--- config.mk ---
export PLATFORM = asap7
export DESIGN_NAME = im_uart_loader_flat
export DESIGN_NICKNAME = d
export VERILOG_FILES = /design/src/rtl/im_uart_loader_pkg.sv /design/src/rtl/im_uart_loader_if.sv /design/src/rtl/im_uart_loader_rx.sv /design/src/rtl/im_uart_loader.sv /design/src/flat_wrapper.sv
export SDC_FILE = /design/constraint.sdc
export NUM_CORES = 1
export LEC_CHECK = 0
export ABC_AREA = 1
export ABC_CLOCK_PERIOD_IN_PS = 690
export BUFFER_PORTS_ARGS = -buffer_cell BUFx2_ASAP7_75t_R
export CAP_MARGIN = 20
export CORE_MARGIN = 2
export CORE_UTILIZATION = 25
export CORNER = TC
export DETAILED_ROUTE_END_ITERATION = 10
export GPL_TIMING_DRIVEN = 1
export PLACE_DENSITY = 0.38
export SYNTH_ARGS = -nofsm -noshare
export SYNTH_HDL_FRONTEND = slang
export SYNTH_HIERARCHICAL = 1
export SYNTH_MINIMUM_KEEP_SIZE = 0
export SYNTH_SLANG_ARGS = --single-unit
--- constraint.sdc ---
# times in ps, capacitances in fF
create_clock -name clk -period 690 [get_ports clk]
set_input_delay 103.5 -clock clk [delete_from_list [all_inputs] [get_ports clk]]
set_output_delay 103.5 -clock clk [all_outputs]
set_load 5 [all_outputs]
--- src/rtl/im_uart_loader_pkg.sv ---
// Shared types for the UART program loader: receiver state encoding and baud helper.
package im_uart_loader_pkg;

  typedef enum logic [1:0] {
    ST_IDLE  = 2'd0,
    ST_START = 2'd1,
    ST_DATA  = 2'd2,
    ST_STOP  = 2'd3
  } rx_state_t;

  function automatic int clks_per_bit(input int clk_freq, input int baud);
    return clk_freq / baud;
  endfunction

endpackage

--- src/rtl/im_uart_loader_if.sv ---
// Loader-side bundle: host serial/enable inputs and the instruction-memory write port.
interface im_uart_loader_if #(parameter int ADDR_W = 6);
  logic              load_en;
  logic              rx;
  logic              im_we;
  logic [ADDR_W-1:0] im_addr;
  logic [31:0]       im_wdata;
  logic [ADDR_W:0]   words_loaded;
  logic              load_done;
  logic              frame_err;
  logic              busy;

  modport master (output load_en, rx,
                  input  im_we, im_addr, im_wdata, words_loaded, load_done, frame_err, busy);
  modport slave  (input  load_en, rx,
                  output im_we, im_addr, im_wdata, words_loaded, load_done, frame_err, busy);
endinterface

--- src/rtl/im_uart_loader_rx.sv ---
// UART 8N1 byte receiver: rx synchroniser, mid-bit sampling FSM, one-cycle result pulses.
module uart_rx_byte
  import im_uart_loader_pkg::*;
#(
  parameter int CPB = 868
) (
  input  logic       clk,
  input  logic       rst,
  input  logic       en,
  input  logic       rx,
  output logic       byte_valid,
  output logic [7:0] byte_data,
  output logic       frame_err_pulse,
  output logic       busy
);
  localparam int CNT_W = $clog2(CPB);
  localparam logic [CNT_W-1:0] HALF = CNT_W'(CPB / 2 - 1);
  localparam logic [CNT_W-1:0] FULL = CNT_W'(CPB - 1);

  logic             rx_s1, rx_s2;
  rx_state_t        state;
  logic [CNT_W-1:0] cnt;
  logic [2:0]       bit_idx;
  logic [7:0]       shreg;

  assign byte_data = shreg;
  assign busy      = (state != ST_IDLE);

  always_ff @(posedge clk or posedge rst) begin
    if (rst) begin
      rx_s1 <= 1'b1;
      rx_s2 <= 1'b1;
    end else begin
      rx_s1 <= rx;
      rx_s2 <= rx_s1;
    end
  end

  always_ff @(posedge clk or posedge rst) begin
    if (rst) begin
      state           <= ST_IDLE;
      cnt             <= '0;
      bit_idx         <= '0;
      shreg           <= '0;
      byte_valid      <= 1'b0;
      frame_err_pulse <= 1'b0;
    end else begin
      byte_valid      <= 1'b0;
      frame_err_pulse <= 1'b0;
      if (!en) begin
        state   <= ST_IDLE;
        cnt     <= '0;
        bit_idx <= '0;
      end else begin
        case (state)
          ST_IDLE: begin
            cnt     <= '0;
            bit_idx <= '0;
            if (!rx_s2) state <= ST_START;
          end
          // half-bit wait lands later samples near bit centres; a high here was a glitch
          ST_START: begin
            if (cnt == HALF) begin
              cnt   <= '0;
              state <= rx_s2 ? ST_IDLE : ST_DATA;
            end else cnt <= cnt + 1'b1;
          end
          ST_DATA: begin
            if (cnt == FULL) begin
              cnt     <= '0;
              shreg   <= {rx_s2, shreg[7:1]};
              bit_idx <= bit_idx + 1'b1;
              if (bit_idx == 3'd7) state <= ST_STOP;
            end else cnt <= cnt + 1'b1;
          end
          ST_STOP: begin
            if (cnt == FULL) begin
              cnt             <= '0;
              byte_valid      <= rx_s2;
              frame_err_pulse <= ~rx_s2;
              state           <= ST_IDLE;
            end else cnt <= cnt + 1'b1;
          end
          default: state <= ST_IDLE;
        endcase
      end
    end
  end
endmodule

--- src/rtl/im_uart_loader.sv ---
// Packs received bytes little-endian into words and streams them into instruction memory.
module im_uart_loader
  import im_uart_loader_pkg::*;
#(
  parameter int CLK_FREQ = 100000000,
  parameter int BAUD     = 115200,
  parameter int ADDR_W   = 6
) (
  input logic             clk,
  input logic             rst,
  im_uart_loader_if.slave bus
);
  localparam int CLKS_PER_BIT = clks_per_bit(CLK_FREQ, BAUD);
  localparam logic [ADDR_W:0] WORDS_MAX = {1'b1, {ADDR_W{1'b0}}};

  logic       byte_valid, ferr_pulse, rx_busy, load_en_q;
  logic [7:0] byte_data;
  logic [1:0] byte_idx;
  logic [23:0] word_buf;

  uart_rx_byte #(.CPB(CLKS_PER_BIT)) u_rx (
    .clk             (clk),
    .rst             (rst),
    .en              (bus.load_en),
    .rx              (bus.rx),
    .byte_valid      (byte_valid),
    .byte_data       (byte_data),
    .frame_err_pulse (ferr_pulse),
    .busy            (rx_busy)
  );

  assign bus.busy = rx_busy;

  always_ff @(posedge clk or posedge rst) begin
    if (rst) begin
      load_en_q        <= 1'b0;
      byte_idx         <= '0;
      word_buf         <= '0;
      bus.im_we        <= 1'b0;
      bus.im_addr      <= '0;
      bus.im_wdata     <= '0;
      bus.words_loaded <= '0;
      bus.load_done    <= 1'b0;
      bus.frame_err    <= 1'b0;
    end else begin
      load_en_q <= bus.load_en;
      bus.im_we <= 1'b0;
      if (!bus.load_en) begin
        byte_idx         <= '0;
        bus.im_addr      <= '0;
        bus.words_loaded <= '0;
      end else begin
        if (!load_en_q) begin
          bus.load_done <= 1'b0;
          bus.frame_err <= 1'b0;
        end
        if (ferr_pulse) bus.frame_err <= 1'b1;
        // address advances the cycle after the strobe so addr/data stay stable during it
        if (bus.im_we) begin
          bus.im_addr <= bus.im_addr + 1'b1;
          if (&bus.im_addr) bus.load_done <= 1'b1;
          if (bus.words_loaded != WORDS_MAX) bus.words_loaded <= bus.words_loaded + 1'b1;
        end
        if (byte_valid) begin
          case (byte_idx)
            2'd0: word_buf[7:0]   <= byte_data;
            2'd1: word_buf[15:8]  <= byte_data;
            2'd2: word_buf[23:16] <= byte_data;
            default: begin
              bus.im_we    <= 1'b1;
              bus.im_wdata <= {byte_data, word_buf};
            end
          endcase
          byte_idx <= byte_idx + 1'b1;
        end
      end
    end
  end
endmodule

--- src/flat_wrapper.sv ---
// flat-port wrapper written by rule: the top's interface ports become plain ports
module im_uart_loader_flat import im_uart_loader_pkg::*;
#(
  parameter int CLK_FREQ = 100000000,
  parameter int BAUD     = 115200,
  parameter int ADDR_W   = 6
)
  (clk, rst, bus_load_en, bus_rx, bus_im_we, bus_im_addr, bus_im_wdata, bus_words_loaded, bus_load_done, bus_frame_err, bus_busy);
  im_uart_loader_if #(.ADDR_W(ADDR_W)) bus_i ();
  input logic clk;
  input logic rst;
  input wire logic [$bits(bus_i.load_en)-1:0] bus_load_en;
  input wire logic [$bits(bus_i.rx)-1:0] bus_rx;
  output wire logic [$bits(bus_i.im_we)-1:0] bus_im_we;
  output wire logic [$bits(bus_i.im_addr)-1:0] bus_im_addr;
  output wire logic [$bits(bus_i.im_wdata)-1:0] bus_im_wdata;
  output wire logic [$bits(bus_i.words_loaded)-1:0] bus_words_loaded;
  output wire logic [$bits(bus_i.load_done)-1:0] bus_load_done;
  output wire logic [$bits(bus_i.frame_err)-1:0] bus_frame_err;
  output wire logic [$bits(bus_i.busy)-1:0] bus_busy;
  assign bus_i.load_en = bus_load_en;
  assign bus_i.rx = bus_rx;
  assign bus_im_we = bus_i.im_we;
  assign bus_im_addr = bus_i.im_addr;
  assign bus_im_wdata = bus_i.im_wdata;
  assign bus_words_loaded = bus_i.words_loaded;
  assign bus_load_done = bus_i.load_done;
  assign bus_frame_err = bus_i.frame_err;
  assign bus_busy = bus_i.busy;
  im_uart_loader #(.CLK_FREQ(CLK_FREQ), .BAUD(BAUD), .ADDR_W(ADDR_W)) u_core (.clk(clk), .rst(rst), .bus(bus_i));
endmodule
Word-level counts from Yosys, hierarchy flattened
Index checks and enable logic that the tools add are counted.
Widths: inputs -> output; s select.
{"block": "word_totals", "regBits": 102, "elab_cells": 96}
{"block": "classes", "add_sub_neg": 5, "reduce_logical": 15, "eq_ne": 19, "n_mux": 36, "bitwise_logic": 2}
{"op": "$mux 10", "count": 3}
{"op": "$pmux 10 s3", "count": 1}
{"op": "$mux 7", "count": 3}
{"op": "$mux 2", "count": 9}
{"op": "$ne 3x3->1 const B", "count": 5}
{"op": "$reduce_and 3->1", "count": 5}
{"op": "$mux 1", "count": 14}
{"op": "$mux 6", "count": 2}
{"op": "$add 10x1->10 const B", "count": 1}
{"op": "$eq 10x10->1 const B", "count": 1}
{"op": "$eq 10x9->1 const B", "count": 1}
{"op": "$pmux 2 s4", "count": 1}
{"op": "$add 7x1->7 const B", "count": 1}
{"op": "$ne 7x7->1 const B", "count": 1}
{"op": "$add 6x1->6 const B", "count": 1}
{"op": "$eq 2x2->1 const B", "count": 3}
{"op": "$mux 3", "count": 2}
{"op": "$ne 2x1->1 const B", "count": 3}
{"op": "$pmux 3 s2", "count": 1}
{"op": "$reduce_and 2->1", "count": 3}
{"op": "$reduce_and 6->1", "count": 1}
{"op": "$reduce_and 5->1", "count": 1}
{"op": "$eq 2x1->1 const B", "count": 2}
{"op": "$logic_not 2->1", "count": 2}
{"op": "9 further kinds", "count": 10}

Logic depth before layout (Yosys ltp)
Gate-level depths: netlist of the first run.
{"block": "logic_depth", "word_depth": 5, "depth_mapped": 9, "mapped_depth_nobuf": 9}

Modules after synthesis
Netlist of the first run, hierarchy kept.
{"module": "im_uart_loader", "instances": 1, "cells_per_inst": 333, "area_per_inst_um2": 49.732, "seq_area_each_um2": 28.431}
{"module": "uart_rx_byte", "instances": 1, "cells_per_inst": 155, "area_per_inst_um2": 22.030, "seq_area_each_um2": 10.235}

Worst setup path before layout of the first run
No wires, ideal clock.
{"block": "synth_timing", "path_type": "input to register", "startpoint": "input port bus_load_en", "endpoint": "register u_core.u_rx.shreg[0] (netlist: u_core/u_rx/byte_data[0])", "path_stages": 6, "setup_slack_ps": 430.4, "arrival_time_ps": 251.2, "path_cell_list": "NAND2x1 > NOR2x2 > NAND2x2 > BUFx12f > NOR2x1 > AO21x2"}
{"block": "synth_via", "elab_chain_len": 1}
{"item": "from (decl)", "line_no": "flat_wrapper.sv:12", "text": "input wire logic [$bits(bus_i.load_en)-1:0] bus_load_en;"}
{"item": "$reduce_and 3->1 (no line)"}
{"item": "to (signal assigned)", "line_no": "im_uart_loader_rx.sv:71", "text": "shreg <= {rx_s2, shreg[7:1]};"}
{"item": "to (decl)", "line_no": "im_uart_loader_rx.sv:24", "text": "logic [7:0] shreg;"}
No other way between the ends.
A chain may end at the register's enable or synchronous reset.

Worst setup path in the final report of the first run
{"block": "layout_timing", "startpoint": "register u_core/bus.im_we (netlist name)", "endpoint": "output port bus_im_we"}
{"item": "to (decl)", "line_no": "flat_wrapper.sv:14", "text": "output wire logic [$bits(bus_i.im_we)-1:0] bus_im_we;"}
No word-level cell between the ends.

==> flow_summary.json, run 1 <==
{
  "status": "finished clean",
  "finalSetupViolCount": 0,
  "cp_top_family": "flip-flops",
  "hp-class": "primary input to register",
  "wirelength_microns": 1430,
  "portBuffers": 52,
  "grt_pass1_vias": 4262,
  "max_freq_ghz": 3.02,
  "ys_types": 31,
  "worstHoldStart": "bus_rx",
  "ctsResizeCount": 0,
  "ant_nets": 0,
  "die_h_microns": 20.9,
  "required_ps": 587,
  "cap_viol_max_count": 0,
  "ioPinCount": 53,
  "synth-seq-cells": 102,
  "drtPass1Iterations": 4,
  "cp.arrival_ps": 228,
  "coreArea_sq_um": 282,
  "worstSetupStartpointType": "register",
  "crit_chain": "INVx1 > BUFx2",
  "cts-buffers-inserted": 9,
  "htreeDepth": 3,
  "post-route-period-util": 0.481,
  "cts_max_path_buffers": 2,
  "first_iter_violations": 133,
  "insertion_delay_ps": 70,
  "grt_max_degree": 58,
  "cts_setup_buffers": 0,
  "gp_congestion": 0.526,
  "initial_core_util": 0.254,
  "yosysSeqAreaShare": 0.539,
  "drc": 0,
  "netlist_area_sq_um": 71.8,
  "hold_viol": 0,
  "cpPeakStageDelay_ps": 83,
  "setup-tns-final_ps": 0,
  "grtUsageTotal": 0.0408,
  "wl_per_cell_microns": 1.86,
  "cts-hold-fix-buffers": 0,
  "rsz0062_at_grt": "no",
  "startpoint": "u_core/bus.im_we$_DFF_PP0_",
  "critical_path_class": "register to primary output",
  "critPathBufInv": 2,
  "diodes": 0,
  "fin_nets": 643,
  "synth.avg_cell_area_sq_um": 0.147,
  "via_per_inst": 5.73,
  "syn_to_final_growth_pct": 17.8,
  "p_leak_nw": 60.2,
  "tightest_slew_ps": 241,
  "slew_headroom": 0.247,
  "yosysWarningCount": 34,
  "fin_util": 0.300,
  "powerDensity_nw_per_um2": 3340,
  "ir_drop_uv": 847,
  "final-max-slew-violation-count": 0,
  "clock_sinks": 102,
  "gr-total-overflow": 0,
  "cp_max_fo": 5,
  "dp_hpwl_microns": 1010,
  "worst_setup_path_end_kind": "primary output",
  "clockRootBuffer": "BUFx4",
  "skew_ps": 6.14,
  "die_area_sq_um": 439,
  "slowest_stage": "DFFASRHQNx1",
  "num_vias": 4404,
  "die_x_microns": 20.9,
  "cts_tree": "done",
  "drive_gt1_frac": 0.205,
  "clk_pin_slew_worst_paths_ps": 35,
  "synth_area_leader_cell": "DFFASRHQNx1",
  "synth_top_area_frac": 0.539,
  "synth.area.top_cells": "DFFASRHQNx1, NOR2x1, AO21x1, INVx1, NAND2x1",
  "grt_first_pass_wirelength_microns": 2290,
  "fin_crit_ps": 332,
  "rows": 62,
  "synthCells": 488,
  "reg2reg_from": "u_core/u_rx/byte_valid$_DFF_PP0_"
}
-- per-stage QoR --
step	setup WS, ps	hold slack (ps)	std cells	total power [mW]	cell area [sq um]
5_1_grt	344	23.0	768	0.296	84.5
2_1_floorplan	392	46.6	588	0.177	76.1
4_1_cts	350	26.3	768	0.287	84.5
3_3_place_gp	284	48.0	752	0.183	82.3
3_5_place_dp	282	47.5	752	0.183	82.3
6_report	358	29.7	768	0.283	84.5
-- power by group --
group | internal, mW | switching, mW | leakage [nW]
Combinational | 0.0168 | 0.0367 | 41.7
Sequential | 0.117 | 0.00702 | 16.2
Clock | 0.0321 | 0.0724 | 2.25
-- layer usage --
layer | vias to the layer above | routed length, microns | track usage
M7 | - | 0 | 0
M6 | 0 | 0 | 0
M5 | 0 | 52 | 0.0131
M4 | 54 | 69 | 0.0117
M3 | 137 | 694 | 0.0807
M2 | 2514 | 610 | 0.0935
M1 | 1699 | - | -
-- Yosys cell counts --
master / instances
AND4x2: 2
NOR3x1: 2
TIEHIx1: 2
AO21x2: 1
AND4x1: 1
DFFASRHQNx1: 102
NOR2x2: 6
NAND3x1: 6
OAI21x1: 14
NAND3x2: 1
INVx3: 1
INVx1: 82
BUFx4f: 1
NAND2x1: 41
AO22x1: 2
OR3x1: 4
AND2x2: 21
NAND2x2: 6
AO21x1: 61
INVx2: 3
AND2x4: 3
AOI21x1: 7
BUFx12f: 1
XOR2x2: 2
BUFx6f: 2
BUFx3: 4
BUFx2: 6
AOI22x1: 1
NOR2x1: 76
OA21x2: 15
AND3x1: 12
-- final timing paths --
kind	cells past startpoint	endpoint	slack [ps]
worst max-delay path	2	bus_im_we	358
worst min-delay path	1	u_core/u_rx/rx_s1$_DFF_PP1_	30
worst max register to register	6	u_core/bus.im_wdata[26]$_DFFE_PP0P_	398
worst min register to register	1	u_core/u_rx/rx_s2$_DFF_PP1_	46
max in group asynchronous	3	u_core/byte_idx[0]$_DFFE_PP0P_	497
min in group asynchronous	2	u_core/bus.load_done$_DFFE_PP0P_	61
-- cell type report --
class / count / area [sq um]
inverters: 86 / 3.85
repair buffers: 54 / 3.97
clock inverters: 7 / 1.31
clock buffers: 9 / 0.919
fillers: 1389 / 198
well taps: 124 / 3.62
flip-flops and latches: 102 / 38.7
tie cells: 102 / 4.46
multi-input cells: 284 / 27.7
-- kinds of logic after synthesis --
group           count (synthesis)  synth area share
compound gates                101             0.137
xor+xnor                        2           0.00447
buf+inv                       100            0.0738
flops                         102             0.539
other cells                     2           0.00122
simple gates                  181             0.245
-- placed cells by master (no fill, tap or decap) --
cell and count:
AND2x2 21, AND2x4 3, AND3x1 12, AND4x1 1, AND4x2 2, AO21x1 61
AO21x2 1, AO22x1 2, AOI21x1 7, AOI22x1 1, BUFx2 52, BUFx3 2
BUFx4 9, CKINVDCx6p67 2, DFFASRHQNx1 102, INVx1 81, INVx2 4, INVx3 1
INVx4 2, INVx8 3, NAND2x1 41, NAND2x2 6, NAND3x1 6, NAND3x2 1
NOR2x1 76, NOR2x2 6, NOR3x1 2, OA21x2 15, OAI21x1 14, OR3x1 4
TIEHIx1 102, XOR2x2 2
-- sequential cells by signal, indices dropped and copies added, names as in the netlist --
signal,count
u_core/u_rx/bit_idx,3
u_core/u_rx/byte_valid,1
u_core/u_rx/state,2
u_core/bus.words_loaded,7
u_core/u_rx/cnt,10
u_core/byte_idx,2
u_core/bus.im_we,1
u_core/word_buf,24
u_core/u_rx/byte_data,8
u_core/bus.frame_err,1
u_core/load_en_q,1
u_core/u_rx/frame_err_pulse,1
u_core/bus.im_addr,6
u_core/u_rx/rx_s2,1
u_core/bus.load_done,1
u_core/bus.im_wdata,32
u_core/u_rx/rx_s1,1
(Power assumes the default switching activity.)
==> inputs of run 2 (changes only) <==
--- a/config.mk
+++ b/config.mk
@@ -6,7 +6,7 @@
 export NUM_CORES = 1
 export LEC_CHECK = 0
 export ABC_AREA = 1
-export ABC_CLOCK_PERIOD_IN_PS = 690
+export ABC_CLOCK_PERIOD_IN_PS = 330
 export BUFFER_PORTS_ARGS = -buffer_cell BUFx2_ASAP7_75t_R
 export CAP_MARGIN = 20
 export CORE_MARGIN = 2
==> constraint.sdc (replaced) <==
# times in ps, capacitances in fF
create_clock -name clk -period 330 [get_ports clk]
set_input_delay 49.5 -clock clk [delete_from_list [all_inputs] [get_ports clk]]
set_output_delay 49.5 -clock clk [all_outputs]
set_load 5 [all_outputs]
==> run 2 against run 1 <==
  * Global-route usage about the same
  * Sequential power increased by 110%
  * Total power increased by 110%
  * Clock power increased by 98%
==> flow_summary.json, run 2 (same netlist as run 1, synthesis figures left out) <==
{
  "clockRootBuffer": "BUFx4",
  "ioPinCount": 53,
  "first_iter_violations": 100,
  "crit_cells": 2,
  "cp_max_fo": 5,
  "grt_max_degree": 56,
  "gr-total-overflow": 0,
  "skew_ps": 4.87,
  "powerDensity_nw_per_um2": 6830,
  "crit_chain": "INVx1 > BUFx2",
  "cts_setup_buffers": 0,
  "largest_register_ffs": 32,
  "grt_pass1_vias": 4210,
  "critPathBufInv": 2,
  "p_leak_nw": 61.5,
  "hold_viol": 0,
  "switchingPower_uw": 226,
  "portBuffers": 52,
  "fill_cells": 1371,
  "diodes": 0,
  "via_per_inst": 5.68,
  "coreArea_sq_um": 282,
  "finalSetupViolCount": 0,
  "drtPass1Iterations": 3,
  "wirelength_microns": 1420,
  "syn_to_final_growth_pct": 18.5,
  "cts_tree": "done",
  "top_register": "u_core/bus.im_wdata",
  "seqCellArea_sq_um": 38.7,
  "grt_first_pass_wirelength_microns": 2280,
  "max_freq_ghz": 3.71,
  "cts-buffers-inserted": 9,
  "worstSetupStartpointType": "register",
  "drive_gt1_frac": 0.215,
  "grtUsageTotal": 0.0407,
  "setup-tns-final_ps": 0,
  "rows": 62,
  "num_vias": 4406,
  "reg2reg_depth": 4,
  "p_int_uw": 355,
  "die_area_sq_um": 439,
  "fin_nets": 651,
  "htreeDepth": 3,
  "rsz0062_at_grt": "no",
  "p_comb_frac": 0.196,
  "post-route-period-util": 0.816,
  "pre_cts_ws_ps": 69.9,
  "cp_top_family": "flip-flops",
  "ctsResizeCount": 0,
  "worst_setup_path_end_kind": "primary output",
  "reg.largest.list": "u_core/bus.im_wdata x32, u_core/word_buf x24, u_core/u_rx/cnt x10",
  "dp_cells": 757,
  "die_x_microns": 20.9,
  "multi_input_area_sq_um": 27.7,
  "required_ps": 281,
  "ant_nets": 0,
  "fin_ws_ps": 60.8,
  "clk_pin_slew_worst_paths_ps": 31,
  "critical_path_class": "register to primary output",
  "status": "finished clean",
  "cap_viol_max_count": 0,
  "hold_path_depth": 3,
  "final_cell_mix": "DFFASRHQNx1, TIEHIx1, INVx1",
  "cts-hold-fix-buffers": 3,
  "hp-class": "primary input to register",
  "cp.arrival_ps": 220,
  "fin_cells": 776,
  "gp_congestion": 0.509,
  "cts_max_path_buffers": 2,
  "wl_per_cell_microns": 1.83,
  "slowest_stage": "DFFASRHQNx1",
  "final-max-slew-violation-count": 0,
  "insertion_delay_ps": 67,
  "clock_power_share": 0.356,
  "cpPeakStageDelay_ps": 79,
  "pwr-share-seq": 0.449,
  "fin_crit_ps": 269,
  "ir_drop_uv": 1460,
  "switching_share": 0.389,
  "die_h_microns": 20.9,
  "drc": 0,
  "clock_sinks": 102,
  "slew_headroom": 0.618,
  "tightest_slew_ps": 122,
  "initial_core_util": 0.254,
  "dp_hpwl_microns": 1030
}
[run 2: tightest hold or removal path: stages]
cell and delay, ps:
BUFx2 15, BUFx2 17, BUFx2 17
[run 2: cell type report]
type | count | area share
flip-flops and latches | 102 | 0.455
multi-input cells | 284 | 0.326
repair buffers | 62 | 0.0571
tie cells | 102 | 0.0525
inverters | 86 | 0.0453
well taps | 124 | 0.0425
clock buffers | 11 | 0.0137
clock inverters | 5 | 0.00857
[run 2: metrics by stage]
step / hold WS [ps] / utilization / power (mW) / instance area [sq um]
2_1_floorplan: 39.1 / - / 0.370 / 76.1
3_3_place_gp: 47.4 / 0.294 / 0.383 / 82.9
3_5_place_dp: 47.5 / 0.294 / 0.384 / 82.9
4_1_cts: 8.35 / 0.302 / 0.590 / 85.1
5_1_grt: 6.14 / 0.302 / 0.608 / 85.1
6_report: 11.5 / 0.302 / 0.581 / 85.1
[run 2: per-layer routing]
| layer | vias up | wire length, microns | GRT usage |
|---|---|---|---|
| M3 | 127 | 678 | 0.0802 |
| M2 | 2518 | 621 | 0.0945 |
| M4 | 46 | 64 | 0.0119 |
| M7 | - | 0 | 0 |
| M1 | 1715 | - | - |
| M5 | 0 | 53 | 0.0121 |
| M6 | 0 | 0 | 0 |
[run 2: final timing paths]
path                                             startpoint                                    to  slack [ps]
max                              u_core/bus.im_we$_DFF_PP0_                             bus_im_we          61
min                                                  bus_rx           u_core/u_rx/rx_s1$_DFF_PP1_          11
max reg2reg                u_core/u_rx/state[0]$_DFFE_PP0P_  u_core/u_rx/byte_data[0]$_DFFE_PP0P_          67
min reg2reg                     u_core/u_rx/rx_s1$_DFF_PP1_           u_core/u_rx/rx_s2$_DFF_PP1_          45
max in group asynchronous                               rst    u_core/bus.im_wdata[1]$_DFFE_PP0P_         212
min in group asynchronous                               rst      u_core/bus.frame_err$_DFFE_PP0P_          13
[run 2: power groups by stage]
stage	sequential (mW)	clock (mW)	combinational (mW)
floorplan	0.264	0	0.106
global placement	0.269	0	0.114
detailed placement	0.269	0	0.115
CTS	0.261	0.214	0.115
global route	0.261	0.225	0.122
finish	0.261	0.206	0.114
